--- src/rtl/fetch_if_stage_if.sv ---
// rtl/fetch_if_stage_if.sv - instruction memory req/ack bus between fetch stage and imem
interface fetch_if_stage_if;
    logic        imem_req;
    logic [31:0] imem_addr;
    logic        imem_ack;
    logic [31:0] imem_rdata;

    modport master (
        output imem_req,
        output imem_addr,
        input  imem_ack,
        input  imem_rdata
    );

    modport slave (
        input  imem_req,
        input  imem_addr,
        output imem_ack,
        output imem_rdata
    );
endinterface

--- src/rtl/fetch_if_stage.sv ---
// rtl/fetch_if_stage.sv - instruction fetch stage with IF/ID register; optional FETCH_STALL_CNT_EN stall counter
module fetch_if_stage #(
    parameter logic [31:0] RESET_PC = 32'h0000_0000,
    parameter logic [31:0] NOP_INST = 32'h0000_0000
) (
    input  logic               clk,
    input  logic               rst,
    input  logic               hold_pc,
    input  logic               hold_if,
    input  logic               br,
    input  logic [31:0]        pc_branch,
    fetch_if_stage_if.master   imem,
    output logic [31:0]        inst_out,
    output logic [31:0]        pc_out,
    output logic               inst_valid
`ifdef FETCH_STALL_CNT_EN
    ,
    output logic [31:0]        stall_cnt
`endif
);

    typedef enum logic [1:0] {
        S_REQ  = 2'd0,
        S_HOLD = 2'd1,
        S_DROP = 2'd2
    } state_t;

    state_t      state_q, state_d;
    logic [31:0] pc_q, pc_d;
    logic [31:0] req_addr_q, req_addr_d;
    logic [31:0] skid_q, skid_d;
    logic [31:0] skid_pc_q, skid_pc_d;
    logic [31:0] inst_q, inst_d;
    logic [31:0] pc_out_q, pc_out_d;
    logic        valid_q, valid_d;

    logic        hold;
    logic [31:0] target;
    logic [31:0] pc_plus4;

    assign hold     = hold_pc | hold_if;
    assign target   = {pc_branch[31:2], 2'b00};
    assign pc_plus4 = pc_q + 32'd4;

    // The request is a pure function of state; nothing is requested while in reset
    // or while a fetched word waits in the skid buffer.
    assign imem.imem_req  = ~rst & (state_q != S_HOLD);
    assign imem.imem_addr = req_addr_q;

    assign inst_out   = inst_q;
    assign pc_out     = pc_out_q;
    assign inst_valid = valid_q;

    // Next-state: redirect beats stall beats normal flow in every state.
    always_comb begin
        state_d    = state_q;
        pc_d       = pc_q;
        req_addr_d = req_addr_q;
        skid_d     = skid_q;
        skid_pc_d  = skid_pc_q;
        inst_d     = inst_q;
        pc_out_d   = pc_out_q;
        valid_d    = valid_q;
        unique case (state_q)
            S_REQ: begin
                if (br) begin
                    pc_d    = target;
                    inst_d  = NOP_INST;
                    valid_d = 1'b0;
                    if (imem.imem_ack) begin
                        req_addr_d = target;
                    end else begin
                        // Old address must stay on the bus until its ack returns.
                        state_d = S_DROP;
                    end
                end else if (hold) begin
                    if (imem.imem_ack) begin
                        skid_d    = imem.imem_rdata;
                        skid_pc_d = pc_plus4;
                        state_d   = S_HOLD;
                    end
                end else if (imem.imem_ack) begin
                    inst_d     = imem.imem_rdata;
                    pc_out_d   = pc_plus4;
                    valid_d    = 1'b1;
                    pc_d       = pc_plus4;
                    req_addr_d = pc_plus4;
                end else begin
                    inst_d  = NOP_INST;
                    valid_d = 1'b0;
                end
            end
            S_HOLD: begin
                if (br) begin
                    pc_d       = target;
                    req_addr_d = target;
                    inst_d     = NOP_INST;
                    valid_d    = 1'b0;
                    state_d    = S_REQ;
                end else if (!hold) begin
                    inst_d     = skid_q;
                    pc_out_d   = skid_pc_q;
                    valid_d    = 1'b1;
                    pc_d       = pc_plus4;
                    req_addr_d = pc_plus4;
                    state_d    = S_REQ;
                end
            end
            S_DROP: begin
                if (br) begin
                    pc_d = target;
                end
                if (imem.imem_ack) begin
                    req_addr_d = br ? target : pc_q;
                    state_d    = S_REQ;
                end
                if (br || !hold) begin
                    inst_d  = NOP_INST;
                    valid_d = 1'b0;
                end
            end
            default: begin
                state_d = S_REQ;
            end
        endcase
    end

    // State and IF/ID register, asynchronously reset to the reset vector.
    always_ff @(posedge clk or posedge rst) begin
        if (rst) begin
            state_q    <= S_REQ;
            pc_q       <= RESET_PC;
            req_addr_q <= RESET_PC;
            skid_q     <= 32'd0;
            skid_pc_q  <= 32'd0;
            inst_q     <= NOP_INST;
            pc_out_q   <= 32'd0;
            valid_q    <= 1'b0;
        end else begin
            state_q    <= state_d;
            pc_q       <= pc_d;
            req_addr_q <= req_addr_d;
            skid_q     <= skid_d;
            skid_pc_q  <= skid_pc_d;
            inst_q     <= inst_d;
            pc_out_q   <= pc_out_d;
            valid_q    <= valid_d;
        end
    end

`ifdef FETCH_STALL_CNT_EN
    logic [31:0] stall_cnt_q;

    assign stall_cnt = stall_cnt_q;

    // Counts every cycle that leaves decode without a fresh instruction.
    always_ff @(posedge clk or posedge rst) begin
        if (rst) begin
            stall_cnt_q <= 32'd0;
        end else if (hold || !valid_d) begin
            stall_cnt_q <= stall_cnt_q + 32'd1;
        end
    end
`endif

endmodule

--- src/flat_wrapper.sv ---
// flat-port wrapper written by rule: the top's interface ports become plain ports
module fetch_if_stage_flat 
#(
    parameter logic [31:0] RESET_PC = 32'h0000_0000,
    parameter logic [31:0] NOP_INST = 32'h0000_0000
)
  (clk, rst, hold_pc, hold_if, br, pc_branch, inst_out, pc_out, inst_valid, imem_imem_req, imem_imem_addr, imem_imem_ack, imem_imem_rdata);
  fetch_if_stage_if imem_i ();
  input  logic clk;
  input  logic rst;
  input  logic hold_pc;
  input  logic hold_if;
  input  logic br;
  input  logic [31:0] pc_branch;
  output logic [31:0] inst_out;
  output logic [31:0] pc_out;
  output logic inst_valid;
  output wire logic [$bits(imem_i.imem_req)-1:0] imem_imem_req;
  output wire logic [$bits(imem_i.imem_addr)-1:0] imem_imem_addr;
  input wire logic [$bits(imem_i.imem_ack)-1:0] imem_imem_ack;
  input wire logic [$bits(imem_i.imem_rdata)-1:0] imem_imem_rdata;
  assign imem_imem_req = imem_i.imem_req;
  assign imem_imem_addr = imem_i.imem_addr;
  assign imem_i.imem_ack = imem_imem_ack;
  assign imem_i.imem_rdata = imem_imem_rdata;
  fetch_if_stage #(.RESET_PC(RESET_PC), .NOP_INST(NOP_INST)) u_core (.clk(clk), .rst(rst), .hold_pc(hold_pc), .hold_if(hold_if), .br(br), .pc_branch(pc_branch), .imem(imem_i), .inst_out(inst_out), .pc_out(pc_out), .inst_valid(inst_valid));
endmodule
--- config.mk ---
export PLATFORM = ihp-sg13g2
export DESIGN_NAME = fetch_if_stage_flat
export DESIGN_NICKNAME = d
export VERILOG_FILES = /design/src/rtl/fetch_if_stage_if.sv /design/src/rtl/fetch_if_stage.sv /design/src/flat_wrapper.sv
export SDC_FILE = /design/constraint.sdc
export NUM_CORES = 1
export LEC_CHECK = 0
export ABC_AREA = 0
export BUFFER_PORTS_ARGS = -buffer_cell sg13g2_buf_2
export CAP_MARGIN = 20
export CORE_MARGIN = 20
export CORE_UTILIZATION = 57
export DETAILED_ROUTE_END_ITERATION = 7
export GPL_TIMING_DRIVEN = 1
export PLACE_DENSITY = 0.8
export SLEW_MARGIN = 20
export SYNTH_ARGS = -nofsm -noshare
export SYNTH_HDL_FRONTEND = slang
export SYNTH_SLANG_ARGS = --single-unit
export TNS_END_PERCENT = 20
--- constraint.sdc ---
create_clock -name clk -period 5.9 [get_ports clk]
set_input_delay 1.18 -clock clk [delete_from_list [all_inputs] [get_ports clk]]
set_output_delay 1.18 -clock clk [all_outputs]
set_load 0.01 [all_outputs]
# ---- Word level (Yosys, flattened, before mapping)
# Index checks and enable logic that the tools add are counted.
dict set report totals {
  regBits 195
  input_bits 70
  wordCells 76
}
dict set report classes {
  n_addsub 1
  n_eq_ne 15
  n_mux 37
  bitwise_logic 4
  n_reduce_logical 11
}
# cell n
set ops {}
lappend ops {{$mux 32} 18}
lappend ops {{$pmux 32 s3} 3}
lappend ops {{$pmux 32 s2} 1}
lappend ops {{$add 32x3->32 const B} 1}
lappend ops {{$mux 2} 7}
lappend ops {{$ne 2x2->1 const B} 6}
lappend ops {{$ne 3x3->1 const B} 4}
lappend ops {{$reduce_and 4->1} 3}
lappend ops {{$reduce_and 5->1} 2}
lappend ops {{$mux 1} 6}
lappend ops {{$pmux 2 s3} 1}
lappend ops {{$reduce_and 6->1} 1}
lappend ops {{$ne 2x1->1 const B} 2}
lappend ops {{$ne 3x2->1 const B} 1}
lappend ops {{$pmux 1 s3} 1}
lappend ops {{$reduce_bool 3->1} 1}
lappend ops {{$eq 2x1->1 const B} 1}
lappend ops {{$eq 2x2->1 const B} 1}
lappend ops {{$logic_not 2->1} 1}
lappend ops {{$not 1->1} 2}
lappend ops {{$reduce_bool 2->1} 1}
lappend ops {{$and 1x1->1} 1}
lappend ops {{$logic_not 1->1} 1}
lappend ops {{$logic_or 1x1->1} 1}
lappend ops {{$or 1x1->1} 1}

# ---- Depth between registers and ports, before layout
# Gate-level depths: netlist of run 1.
dict set report depth {
  word_depth 5
  ltp_mapped 9
  mapped_depth_nobuf 5
}

# ---- Worst setup path before layout of run 1
# No wires, ideal clock.
dict set report synth_timing {
  path_kind {in2out}
  start {in rst}
  end {out imem_imem_req}
  t_arrival_ps 1268
  t_required_ps 4720
  setup_slack_ps 3452
  stages 1
  path_buffers 0
  cell_sequence {nor2_1}
}
dict set report synth_between {
  elab_chain_len 2
}
# element line
set synth_rtl {}
lappend synth_rtl {{start, declared} flat_wrapper.sv:10} ;# input logic rst;
lappend synth_rtl {{$not 1->1} fetch_if_stage.sv:47} ;# assign imem.imem_req = ~rst & (state_q != S_HOLD);
lappend synth_rtl {{$and 1x1->1} fetch_if_stage.sv:47}
lappend synth_rtl {{end, declared} flat_wrapper.sv:18} ;# output wire logic [$bits(imem_i.imem_req)-1:0] imem_imem_req;
# Every way passes these cells.

# ---- Final worst setup path of run 1
dict set report layout_timing {
  start {in br}
  end {reg u_core.req_addr_q[7] (netlist: u_core.imem.imem_addr[7])}
}
dict set report layout_between {
  elab_chain_len 3
  word_cells_on_any_way 8
  classes_between {eq/ne: 2; mux: 5; reduce/logical: 1}
}
# element line
set layout_rtl {}
lappend layout_rtl {{start, declared} flat_wrapper.sv:13} ;# input logic br;
lappend layout_rtl {{$mux 32} fetch_if_stage.sv:114} ;# req_addr_d = br ? target : pc_q;
lappend layout_rtl {{$mux 32} fetch_if_stage.sv:113} ;# if (imem.imem_ack) begin
lappend layout_rtl {{$pmux 32 s3} fetch_if_stage.sv:64} ;# unique case (state_q)
lappend layout_rtl {{end signal, assigned} fetch_if_stage.sv:142} ;# req_addr_q <= req_addr_d;
lappend layout_rtl {{end, declared} fetch_if_stage.sv:30} ;# logic [31:0] req_addr_q, req_addr_d;
# Parallel ways exist; a longest one is shown, timed or not. The select of a mux whose other input is x is not followed.
# A chain may end at the register's enable or synchronous reset.

==> summary.txt, run 1 <==
Status
  • Outcome: finished, violations left
  • Failing checks: fanout limit

Min path
  • Worst hold endpoint: u_core.inst_out[29]
  • Hold Crit Class: reg -> reg
  • Worst Hold Path Cells: 2
  • Worst Hold Launch: u_core.inst_out[29]

Global route
  • Largest net degree at the start of global routing: 17
  • GRT Overall Usage: 10.02%
  • Number of antenna violations at the first check in global routing: 0
  • Global-route wire length before repair: 56.46 mm
  • Vias in the first global route: 8578
  • Grt total ovfl: 0

Pwr
  • Psw: 0.8363 mW
  • Combinational power share: 13.9%
  • Clock share of power: 29.8%
  • Peak supply drop: 0.003332 V
  • LEAKAGE: 772.7 nW
  • P_int: 3.214 mW
  • P per Cell Area: 192.0 nW/µm²
  • Sequential share of power: 56.3%
  • Sw Share: 20.64%

Placement
  • Port Buf Inserts: 165
  • Area after DPL: 19570 µm²
  • Post-DP HPWL: 28.56 mm
  • Final Wtd Congestion: 0.5375

Floorplan
  • Die X: 218.5 µm
  • Die height: 218.5 µm
  • # IOs: 168
  • Site Rows: 46
  • Die Area: 47720 µm²
  • Core area: 30960 µm²
  • Tap cells: 0
  • Starting Density: 58.63%

Routing
  • DR pass1 iterations: 5
  • DRC errors left: 0
  • Drt wl/cell: 28.11 µm
  • Vias per cell: 6.406
  • Via count: 8341
  • Initial drt markers: 446
  • Drt total wl: 36.60 mm
  • Post-route ant nets: 0

Worst setup path
  • Crit path kind: in -> reg
  • Crit path largest cell delay: 540 ps
  • Reg2reg start: u_core.pc_q[3]
  • CP most frequent cell: buf_1
  • CP arrival: 2860 ps
  • Type of origin of the critical path: input port
  • Worst Path Max Fanout: 8
  • R2R Path End: u_core.imem.imem_addr[21]
  • Critical Path Sink Type: register
  • Cells on worst reg2reg path: 7
  • CP max stage cell: a221oi_1
  • CP Data Required Time: 6140 ps
  • Reg2reg setup slack: 3890 ps
  • CP cell instances: buf_2 > nor2_1 > a221oi_1 > buf_1 > buf_1 > buf_1 > and3_1 > a21oi_1 > o21ai_1

STA
  • Worst-margin pin slew: 627.8 ps
  • Final cycle utilization of the critical path: 44.44%
  • Slew HR: 74.96%
  • Peak Freq: 381.4 MHz
  • Max-fanout violation count: 1
  • Hold Vio Cnt, Final: 0
  • Fin Setup TNS: 0 ps
  • Final number of setup-violating endpoints: 0
  • Final critical-path required period: 2622 ps
  • RSZ-0062 raised after global routing: no
  • Slew Viols, Final: 0
  • Clk_skew: 9.794 ps

Clocking
  • Clock root buffer: buf_8
  • Worst-path clk slew: 30 ps
  • Clk buf depth: 3
  • CTS tree: built
  • Number of gates resized after CTS: 0
  • Post-CTS Setup Bufs: 0
  • H-tree depth: 5
  • Clock buffer count from CTS: 49
  • CTS sink cnt: 195
  • # hold bufs at CTS: 0
  • Clk Latency, worst-skew pair: 370 ps

Logic synthesis
  • Synthesized area per cell: 16.92 µm²
  • Synth warnings: 1
  • Leading area contributor after synthesis: dfrbpq_1
  • Cells after synthesis: 1073
  • Post-synth top cells: 195 x dfrbpq_1, 173 x o21ai_1, 130 x nand2_1
  • Yosys reg bits: 195
  • Mapped cell area: 18150 µm²
  • Sequential area share after synthesis: 52.63%
  • Synth top area cells: dfrbpq_1 53%, o21ai_1 8.6%, nand2_1 5.2%, mux2_1 4.6%, buf_1 3.2%
  • Top cell type's share of synthesized area: 52.63%
  • Unique masters post-synth: 30
  • Post-synth top flop: dfrbpq_1
  • Count leader, synth: dfrbpq_1
  • Mapped Nets: 1143

Job
  • Max cap viols: 0

Cells and area
  • Design Area, Final: 21090 µm²
  • Area growth from synthesis to layout: 16.20%
  • Layout fillers: 1406
  • Antenna cells: 0
  • Share of layout cells above drive strength 1: 16.59%
  • Final net count: 1371
routing by layer:
metal / part of all wire (%) / vias to the layer above / track usage (%) / routed length, µm
Metal1: - / 4338 / - / -
Metal2: 50 / 3822 / 23.44 / 18130
Metal3: 48 / 181 / 17.09 / 17500
Metal4: 2.6 / 0 / 0.2399 / 965
Metal5: 0 / - / 0 / 0
power by group through the flow:
| stage | combinational, mW | clock, mW | sequential, mW |
|---|---|---|---|
| 3_3_place_gp | 0.551 | 0 | 2.28 |
| 4_1_cts | 0.571 | 1.21 | 2.28 |
| 6_report | 0.564 | 1.21 | 2.28 |
| 2_1_floorplan | 0.359 | 0 | 2.29 |
| 3_5_place_dp | 0.563 | 0 | 2.29 |
| 5_1_grt | 0.627 | 1.27 | 2.31 |
flip-flops by register name (all words and copies together), names as in the netlist:
name / count
u_core.inst_valid: 1
u_core.skid_q: 32
u_core.imem.imem_addr: 32
u_core.pc_out: 32
u_core.state_q: 2
u_core.inst_out: 32
u_core.pc_q: 32
u_core.skid_pc_q: 32
cell usage in the layout (no fill, tap or decap):
cell	n
dfrbpq_1	195
o21ai_1	173
buf_2	165
buf_1	134
nand2_1	130
a22oi_1	49
a21oi_1	48
mux2_1	46
nor2_1	45
xnor2_1	35
buf_8	33
nand3_1	32
a21o_1	31
nor3_1	31
inv_1	28
and3_1	20
nand4_1	17
nand2b_1	17
buf_16	16
nor4_1	12
xor2_1	10
or2_1	9
or4_1	7
and2_1	5
and4_1	4
a221oi_1	3
nor2b_1	2
nor4_2	2
nand3b_1	2
or3_1	1
how the worst max path moves through the flow:
stage / startpoint / endpoint / slack, ps / cells past startpoint
final: br / u_core.imem.imem_addr[7] / 3280 / 9
after global routing: br / u_core.imem.imem_addr[9] / 3120 / 9
after CTS: br / u_core.skid_q[24] / 3310 / 8
after detailed placement: br / u_core.skid_q[20] / 2930 / 8
after global placement: br / u_core.skid_q[24] / 2980 / 8
after floorplan: rst / u_core.imem.imem_addr[0] / 1210 / 1
stage by stage:
stage          utilization [%]  hold WS (ps)  total power, mW  setup slack (ps)  cells
4_1_cts                  68.12         282.4            4.065              3315   1302
6_report                 68.12         280.4            4.051              3278   1302
3_3_place_gp             63.21         271.5            2.836              2981   1250
5_1_grt                  68.12         296.3            4.199              3123   1302
2_1_floorplan                -         261.6            2.654              1205   1073
3_5_place_dp             63.21         274.5            2.858              2927   1250
kinds of logic (layout without fill, tap and decap cells):
logic type	count (synthesis)	count (layout)	synth area share, %
multiplexers	46	46	4.598
buffers and inverters	147	376	6.527
XOR/XNOR	45	45	3.599
AO/OA/AOI/OAI	304	304	16.38
flip-flops	195	195	52.63
AND/OR/NAND/NOR	336	336	16.26
critical path: cells and delay by family:
family | cells | cell delay [ps]
AO/OA/AOI/OAI | 3 | 630
buffers and inverters | 4 | 760
AND/OR/NAND/NOR | 2 | 290
cell type report:
class                   instances  area (µm²)  share of cell area (%)
flip-flops and latches        195        9553                   45.29
multi-input cells             731        7415                   35.15
repair buffers                299        2469                   11.71
clock buffers                  49        1504                   7.131
inverters                      25       136.1                  0.6451
clock inverters                 3       16.33                 0.07741
(Power assumes the default switching activity.)
==> inputs of run 2 (changes only) <==
==> constraint.sdc (replaced) <==
create_clock -name clk -period 2.6 [get_ports clk]
set_input_delay 0.52 -clock clk [delete_from_list [all_inputs] [get_ports clk]]
set_output_delay 0.52 -clock clk [all_outputs]
set_load 0.01 [all_outputs]
==> run 2 against run 1 <==
The run still ends with fanout limit unresolved. Clock-buffer cell count is the same. Via count grew 2.8%. Register-to-register slack lost 3200 ps. First-iteration DRC count shrank 0.67%. Global-route usage grew 0.27 points. Non-clock buffer count grew 18. Sequential share of layout area shrank 0.39 points. Critical path depth shrank 3. Combinational power grew 130%. Final cell count grew 1.4%. Sequential power grew 130%. Hold slack is essentially flat. Critical path type is now reg -> reg.
==> summary.txt, run 2 (synthesis gave the netlist of run 1 again) <==
Status
  • Outcome: finished, violations left
  • Failing checks: fanout limit

Floorplan
  • Die X: 218.5 µm (unchanged)
  • Die Area: 47720 µm² (unchanged)
  • # IOs: 168 (unchanged)
  • Site Rows: 46 (unchanged)
  • Die height: 218.5 µm (unchanged)
  • Core area: 30960 µm² (unchanged)
  • Starting Density: 58.63% (unchanged)
  • Tap cells: 0 (unchanged)

Pwr
  • Peak supply drop: 0.004863 V (+46%)
  • LEAKAGE: 757.3 nW (-2.0%)
  • Sw Share: 20.65% (about the same)
  • Psw: 1.901 mW (+130%)
  • P_int: 7.303 mW (+130%)
  • Total power: 9.205 mW (+130%)
  • Combinational power share: 14.1% (+0.2 points)
  • P per Cell Area: 432.6 nW/µm² (+130%)
  • Sequential share of power: 56.3% (about the same)
  • Clock share of power: 29.6% (-0.2 points)

Worst setup path
  • Type of origin of the critical path: register
  • Crit path largest cell delay: 400 ps (-140 ps)
  • CP max stage cell: nand4_1
  • Cells on worst reg2reg path: 6 (-1)
  • Worst Path Max Fanout: 8 (unchanged)
  • Critical Path Sink Type: register
  • CP cell instances: nand4_1 > or4_1 > buf_1 > nor4_1 > xnor2_1 > o21ai_1
  • Top delay family on crit path: simple AND/OR/NAND/NOR gates
  • Crit path kind: reg -> reg
  • Reg2reg setup slack: 650 ps (-3240 ps)
  • Reg2reg start: u_core.pc_q[3]
  • R2R Path End: u_core.imem.imem_addr[21]
  • CP Data Required Time: 2820 ps (-3320 ps)
  • Worst path bufs/invs: 1 (-3)
  • CP arrival: 2170 ps (-690 ps)

Routing
  • Vias per cell: 6.495 (+1.4%)
  • Drt total wl: 37.85 mm (+3.4%)
  • Post-route ant nets: 0 (unchanged)
  • DRC errors left: 0 (unchanged)
  • DR pass1 iterations: 5 (unchanged)
  • Via count: 8574 (+2.8%)
  • Initial drt markers: 443 (-0.67%)
  • Drt wl/cell: 28.67 µm (+2.0%)

Placement
  • Pre-CTS setup slack: 444.2 ps (-2483 ps)
  • Post-DP HPWL: 29.56 mm (+3.5%)
  • Final Wtd Congestion: 0.5406 (+0.58%)
  • Dpl cells: 1268 (+1.4%)
  • Port Buf Inserts: 165 (unchanged)

Clocking
  • CTS tree: built
  • Post-CTS Setup Bufs: 0 (unchanged)
  • Clock buffer count from CTS: 49 (unchanged)
  • Clock root buffer: buf_8
  • H-tree depth: 5 (unchanged)
  • # hold bufs at CTS: 0 (unchanged)
  • Number of gates resized after CTS: 0 (unchanged)
  • Clk Latency, worst-skew pair: 370 ps (about the same)
  • CTS sink cnt: 195 (unchanged)
  • Clk buf depth: 3 (unchanged)
  • Worst-path clk slew: 30 ps (about the same)

STA
  • Clk_skew: 6.319 ps (-3.475 ps)
  • Worst-margin pin slew: 574.2 ps (-53.58 ps)
  • Slew Viols, Final: 0 (unchanged)
  • Slew HR: 77.10% (+2.1 points)
  • Final number of setup-violating endpoints: 0 (unchanged)
  • Max-fanout violation count: 1 (unchanged)
  • Peak Freq: 511.7 MHz
  • Fin Setup TNS: 0 ps (unchanged)
  • Final critical-path required period: 1954 ps
  • Final cycle utilization of the critical path: 75.16%
  • Hold Vio Cnt, Final: 0 (unchanged)
  • Hold Slack: 280.0 ps (-0.4090 ps)
  • RSZ-0062 raised after global routing: no
  • Final WS setup: 645.9 ps (-2632 ps)

Cells and area
  • Commonest non-fill, non-tap cells in the layout: 195 x dfrbpq_1, 173 x o21ai_1, 173 x buf_2
  • Post-Layout Cell Count: 1320 (+1.4%)
  • Commonest non-fill, non-tap cell in the layout: dfrbpq_1
  • Final net count: 1389 (+1.3%)
  • Antenna cells: 0 (unchanged)
  • Multi-input logic area: 7415 µm² (unchanged)
  • Share of layout cells above drive strength 1: 17.42% (+0.83 points)
  • Layout fillers: 1425 (+1.4%)
  • Sequential cell area: 9553 µm² (unchanged)
  • Area growth from synthesis to layout: 17.21%

Global route
  • Number of antenna violations at the first check in global routing: 0 (unchanged)
  • Largest net degree at the start of global routing: 17 (unchanged)
  • Global-route wire length before repair: 57.66 mm (+2.1%)
  • Vias in the first global route: 8605 (+0.31%)
  • Grt total ovfl: 0 (unchanged)
  • GRT Overall Usage: 10.29% (+0.27 points)

Min path
  • Hold Crit Class: reg -> reg
  • Worst hold endpoint: u_core.inst_out[1]
  • Worst Hold Launch: u_core.inst_out[1]
  • Worst Hold Path Cells: 2 (unchanged)

Job
  • Max cap viols: 0 (unchanged)
==> run 2: cell count changes in the layout (fill, tap and decap cells not counted), sizes merged <==
cell  previous run  this run
buf            348       366
==> run 2: power by group through the flow <==
stage / clock network [mW] / registers (mW) / logic, mW
2_1_floorplan: 0 / 5.18 / 0.814
3_3_place_gp: 0 / 5.19 / 1.26
3_5_place_dp: 0 / 5.21 / 1.29
4_1_cts: 2.74 / 5.18 / 1.31
5_1_grt: 2.86 / 5.23 / 1.44
6_report: 2.73 / 5.18 / 1.29
==> run 2: metal layers <==
layer / track usage, % / wire (µm) / vias up
Metal5: 0 / 29 / -
Metal4: 0.1569 / 1183 / 6
Metal2: 24.67 / 19200 / 3960
Metal1: - / - / 4386
Metal3: 17.14 / 17440 / 222
==> run 2: area by class of cell <==
| cell class | instances | area share (%) |
|---|---|---|
| timing repair buffer | 317 | 12.46 |
| clock buffer | 49 | 7.069 |
| sequential | 195 | 44.90 |
| clock inverter | 3 | 0.07675 |
| inverter | 25 | 0.6481 |
| multi-input combinational | 731 | 34.85 |
==> run 2: tightest hold or removal path: cells and delay by family (launching register included) <==
| kind | cells | cell delay (ps) |
|---|---|---|
| flip-flops | 1 | 170 |
| AO/OA/AOI/OAI | 1 | 40 |
| AND/OR/NAND/NOR | 1 | 40 |
==> run 2: metrics by stage <==
stage	utilization (%)	instance area [µm²]
2_1_floorplan	-	18150
3_3_place_gp	63.78	19750
3_5_place_dp	63.81	19760
4_1_cts	68.72	21280
5_1_grt	68.72	21280
6_report	68.72	21280
==> run 2: worst max-delay path by stage <==
stage,from,endpoint,cells after the start
5_1_grt,u_core.pc_q[3],u_core.imem.imem_addr[21],6
3_5_place_dp,br,u_core.skid_q[8],8
4_1_cts,u_core.pc_q[3],u_core.imem.imem_addr[21],6
6_report,u_core.pc_q[3],u_core.imem.imem_addr[21],6
2_1_floorplan,rst,u_core.imem.imem_addr[0],1
3_3_place_gp,hold_pc,u_core.imem.imem_addr[7],8
==> inputs of run 3 (changes only) <==
--- a/config.mk
+++ b/config.mk
@@ -9,10 +9,10 @@
 export BUFFER_PORTS_ARGS = -buffer_cell sg13g2_buf_2
 export CAP_MARGIN = 20
 export CORE_MARGIN = 20
-export CORE_UTILIZATION = 57
+export CORE_UTILIZATION = 52
 export DETAILED_ROUTE_END_ITERATION = 7
 export GPL_TIMING_DRIVEN = 1
-export PLACE_DENSITY = 0.8
+export PLACE_DENSITY = 0.77
 export SLEW_MARGIN = 20
 export SYNTH_ARGS = -nofsm -noshare
 export SYNTH_HDL_FRONTEND = slang
==> constraint.sdc (replaced) <==
create_clock -name clk -period 1.65 [get_ports clk]
set_input_delay 0.33 -clock clk [delete_from_list [all_inputs] [get_ports clk]]
set_output_delay 0.33 -clock clk [all_outputs]
set_load 0.01 [all_outputs]
==> run 3 against run 2 <==
Largest power group unchanged. The flow still finishes with violations (fanout limit). Via count rose by 0.48%. Global-route usage shrank 0.52 points. Register-to-register slack worse by 540 ps. Sequential power rose by 57%. First-iteration DRC count down 0.23%. Non-clock buffer count is 46 higher. Clock power increased by 58%. Sequential share of layout area down 1.1 points. Utilization shrank 4.2 points.
==> summary.txt, run 3 (synthesis gave the netlist of run 1 again) <==
Clocking
  • # hold bufs at CTS: 0 (unchanged)
  • Worst-path clk slew: 30 ps (about the same)
  • H-tree depth: 5 (unchanged)
  • Number of gates resized after CTS: 0 (unchanged)
  • Clock root buffer: buf_8
  • Clock buffer count from CTS: 49 (unchanged)
  • CTS sink cnt: 195 (unchanged)
  • Clk buf depth: 3 (unchanged)
  • CTS tree: built
  • Clk Latency, worst-skew pair: 370 ps (about the same)
  • Post-CTS Setup Bufs: 0 (unchanged)

Cells and area
  • Final net count: 1435 (+3.3%)
  • Design Area, Final: 21820 µm² (+2.5%)
  • Antenna cells: 0 (unchanged)
  • Commonest non-fill, non-tap cell in the layout: dfrbpq_1
  • Post-layout util: 64.56% (-4.2 points)
  • Share of layout cells above drive strength 1: 18.67% (+1.2 points)
  • Commonest non-fill, non-tap cells in the layout: 195 x dfrbpq_1, 187 x buf_2, 173 x o21ai_1
  • Post-Layout Cell Count: 1366 (+3.5%)
  • Area growth from synthesis to layout: 20.18%

Routing
  • DR pass1 iterations: 4 (-1)
  • Top Layer Used: Metal5
  • Vias per cell: 6.307 (-2.9%)
  • Metal3 Wirelength: 17.83 mm (+2.2%)
  • Wire length on Metal4: 1.198 mm (+1.3%)
  • Post-route ant nets: 0 (unchanged)
  • Initial drt markers: 442 (-0.23%)
  • Routed Metal2 length: 19.27 mm (+0.38%)
  • Drt total wl: 38.36 mm (+1.3%)
  • Via count: 8615 (+0.48%)
  • Drt wl/cell: 28.08 µm (-2.1%)
  • DRC errors left: 0 (unchanged)

Worst setup path
  • Critical Path Sink Type: register
  • Crit path kind: reg -> reg
  • Cells on worst reg2reg path: 8 (+2)
  • Type of origin of the critical path: register
  • Worst Path Max Fanout: 7 (-1)
  • CP Data Required Time: 1910 ps (-910 ps)
  • CP arrival: 1800 ps (-370 ps)

Status
  • Failing checks: fanout limit
  • Outcome: finished, violations left

STA
  • Hold Vio Cnt, Final: 0 (unchanged)
  • Max-fanout violation count: 1 (unchanged)
  • Worst-margin pin slew: 387.6 ps (-186.6 ps)
  • Peak Freq: 647.0 MHz (+26%)
  • Slew HR: 84.54% (+7.4 points)
  • Final critical-path required period: 1545 ps (-408.6 ps)
  • Clk_skew: 5.661 ps (-0.6580 ps)
  • Final number of setup-violating endpoints: 0 (unchanged)
  • Slew Viols, Final: 0 (unchanged)
  • Final cycle utilization of the critical path: 93.67% (+19 points)
  • Fin Setup TNS: 0 ps (unchanged)
  • RSZ-0062 raised after global routing: no

Floorplan
  • Die Area: 51460 µm² (+7.8%)
  • Die X: 226.8 µm (+3.8%)
  • Site Rows: 48 (+4.3%)
  • # IOs: 168 (unchanged)
  • Core area: 33790 µm² (+9.1%)
  • Tap cells: 0 (unchanged)
  • Starting Density: 53.72% (-4.9 points)
  • Die height: 226.8 µm (+3.8%)

Global route
  • Grt total ovfl: 0 (unchanged)
  • Largest net degree at the start of global routing: 17 (unchanged)
  • GRT Overall Usage: 9.769% (-0.52 points)
  • Vias in the first global route: 8843 (+2.8%)
  • Number of antenna violations at the first check in global routing: 0 (unchanged)
  • Global-route wire length before repair: 59.13 mm (+2.5%)

Placement
  • Area after DPL: 20290 µm² (+2.7%)
  • Dpl cells: 1314 (+3.6%)
  • Final Wtd Congestion: 0.5398 (-0.15%)
  • Post-DP HPWL: 30.37 mm (+2.8%)
  • Port Buf Inserts: 165 (unchanged)

Pwr
  • P per Cell Area: 668.6 nW/µm² (+55%)
  • Peak supply drop: 0.01816 V (+270%)
  • LEAKAGE: 902.5 nW (+19%)
  • Total power: 14.59 mW (+58%)

Min path
  • Worst Hold Path Cells: 2 (unchanged)
  • Hold Crit Class: in -> reg

Job
  • Max cap viols: 0 (unchanged)
[run 3: path summary, 6_finish.rpt]
path	from	endpoint	slack, ps
worst max-delay path	u_core.pc_q[5]	u_core.pc_q[16]	100
worst min-delay path	imem_imem_rdata[23]	u_core.skid_q[23]	160
worst max register to register	u_core.pc_q[5]	u_core.pc_q[16]	100
worst min register to register	u_core.inst_out[22]	u_core.inst_out[22]	280
max in group asynchronous	rst	u_core.skid_q[12]	920
min in group asynchronous	rst	u_core.pc_out[0]	280
[run 3: through the flow]
stage               worst slack (ps)  hold WS, ps
finish                         104.5        158.6
global route                   2.151        122.8
CTS                            65.71        131.2
detailed placement             45.09        275.2
global placement               79.27        270.4
floorplan                      257.0        261.6
[run 3: area by class of cell]
cell class	instances	area [µm²]
multi-input cells	731	7419
clock buffers	49	1504
repair buffers	363	3182
clock inverters	3	16.33
flip-flops and latches	195	9553
fillers	1647	11980
inverters	25	141.5
[run 3: report_power, final]
group	switching, mW	internal [mW]
logic	1.19	0.958
registers	0.405	7.73
clock network	1.42	2.88
total	3.01	11.6
[run 3: layer usage]
layer	vias up	track usage (%)
Metal3	196	16.10
Metal5	-	0
Metal1	4485	-
Metal2	3925	23.66
Metal4	9	0.1282
[run 3: critical path: stages (launching register included)]
cell,delay [ps]
dfrbpq_1,250
nand4_1,150
buf_2,150
nor4_2,240
buf_2,170
buf_1,150
nand4_1,140
a21oi_1,110
nor2_1,60
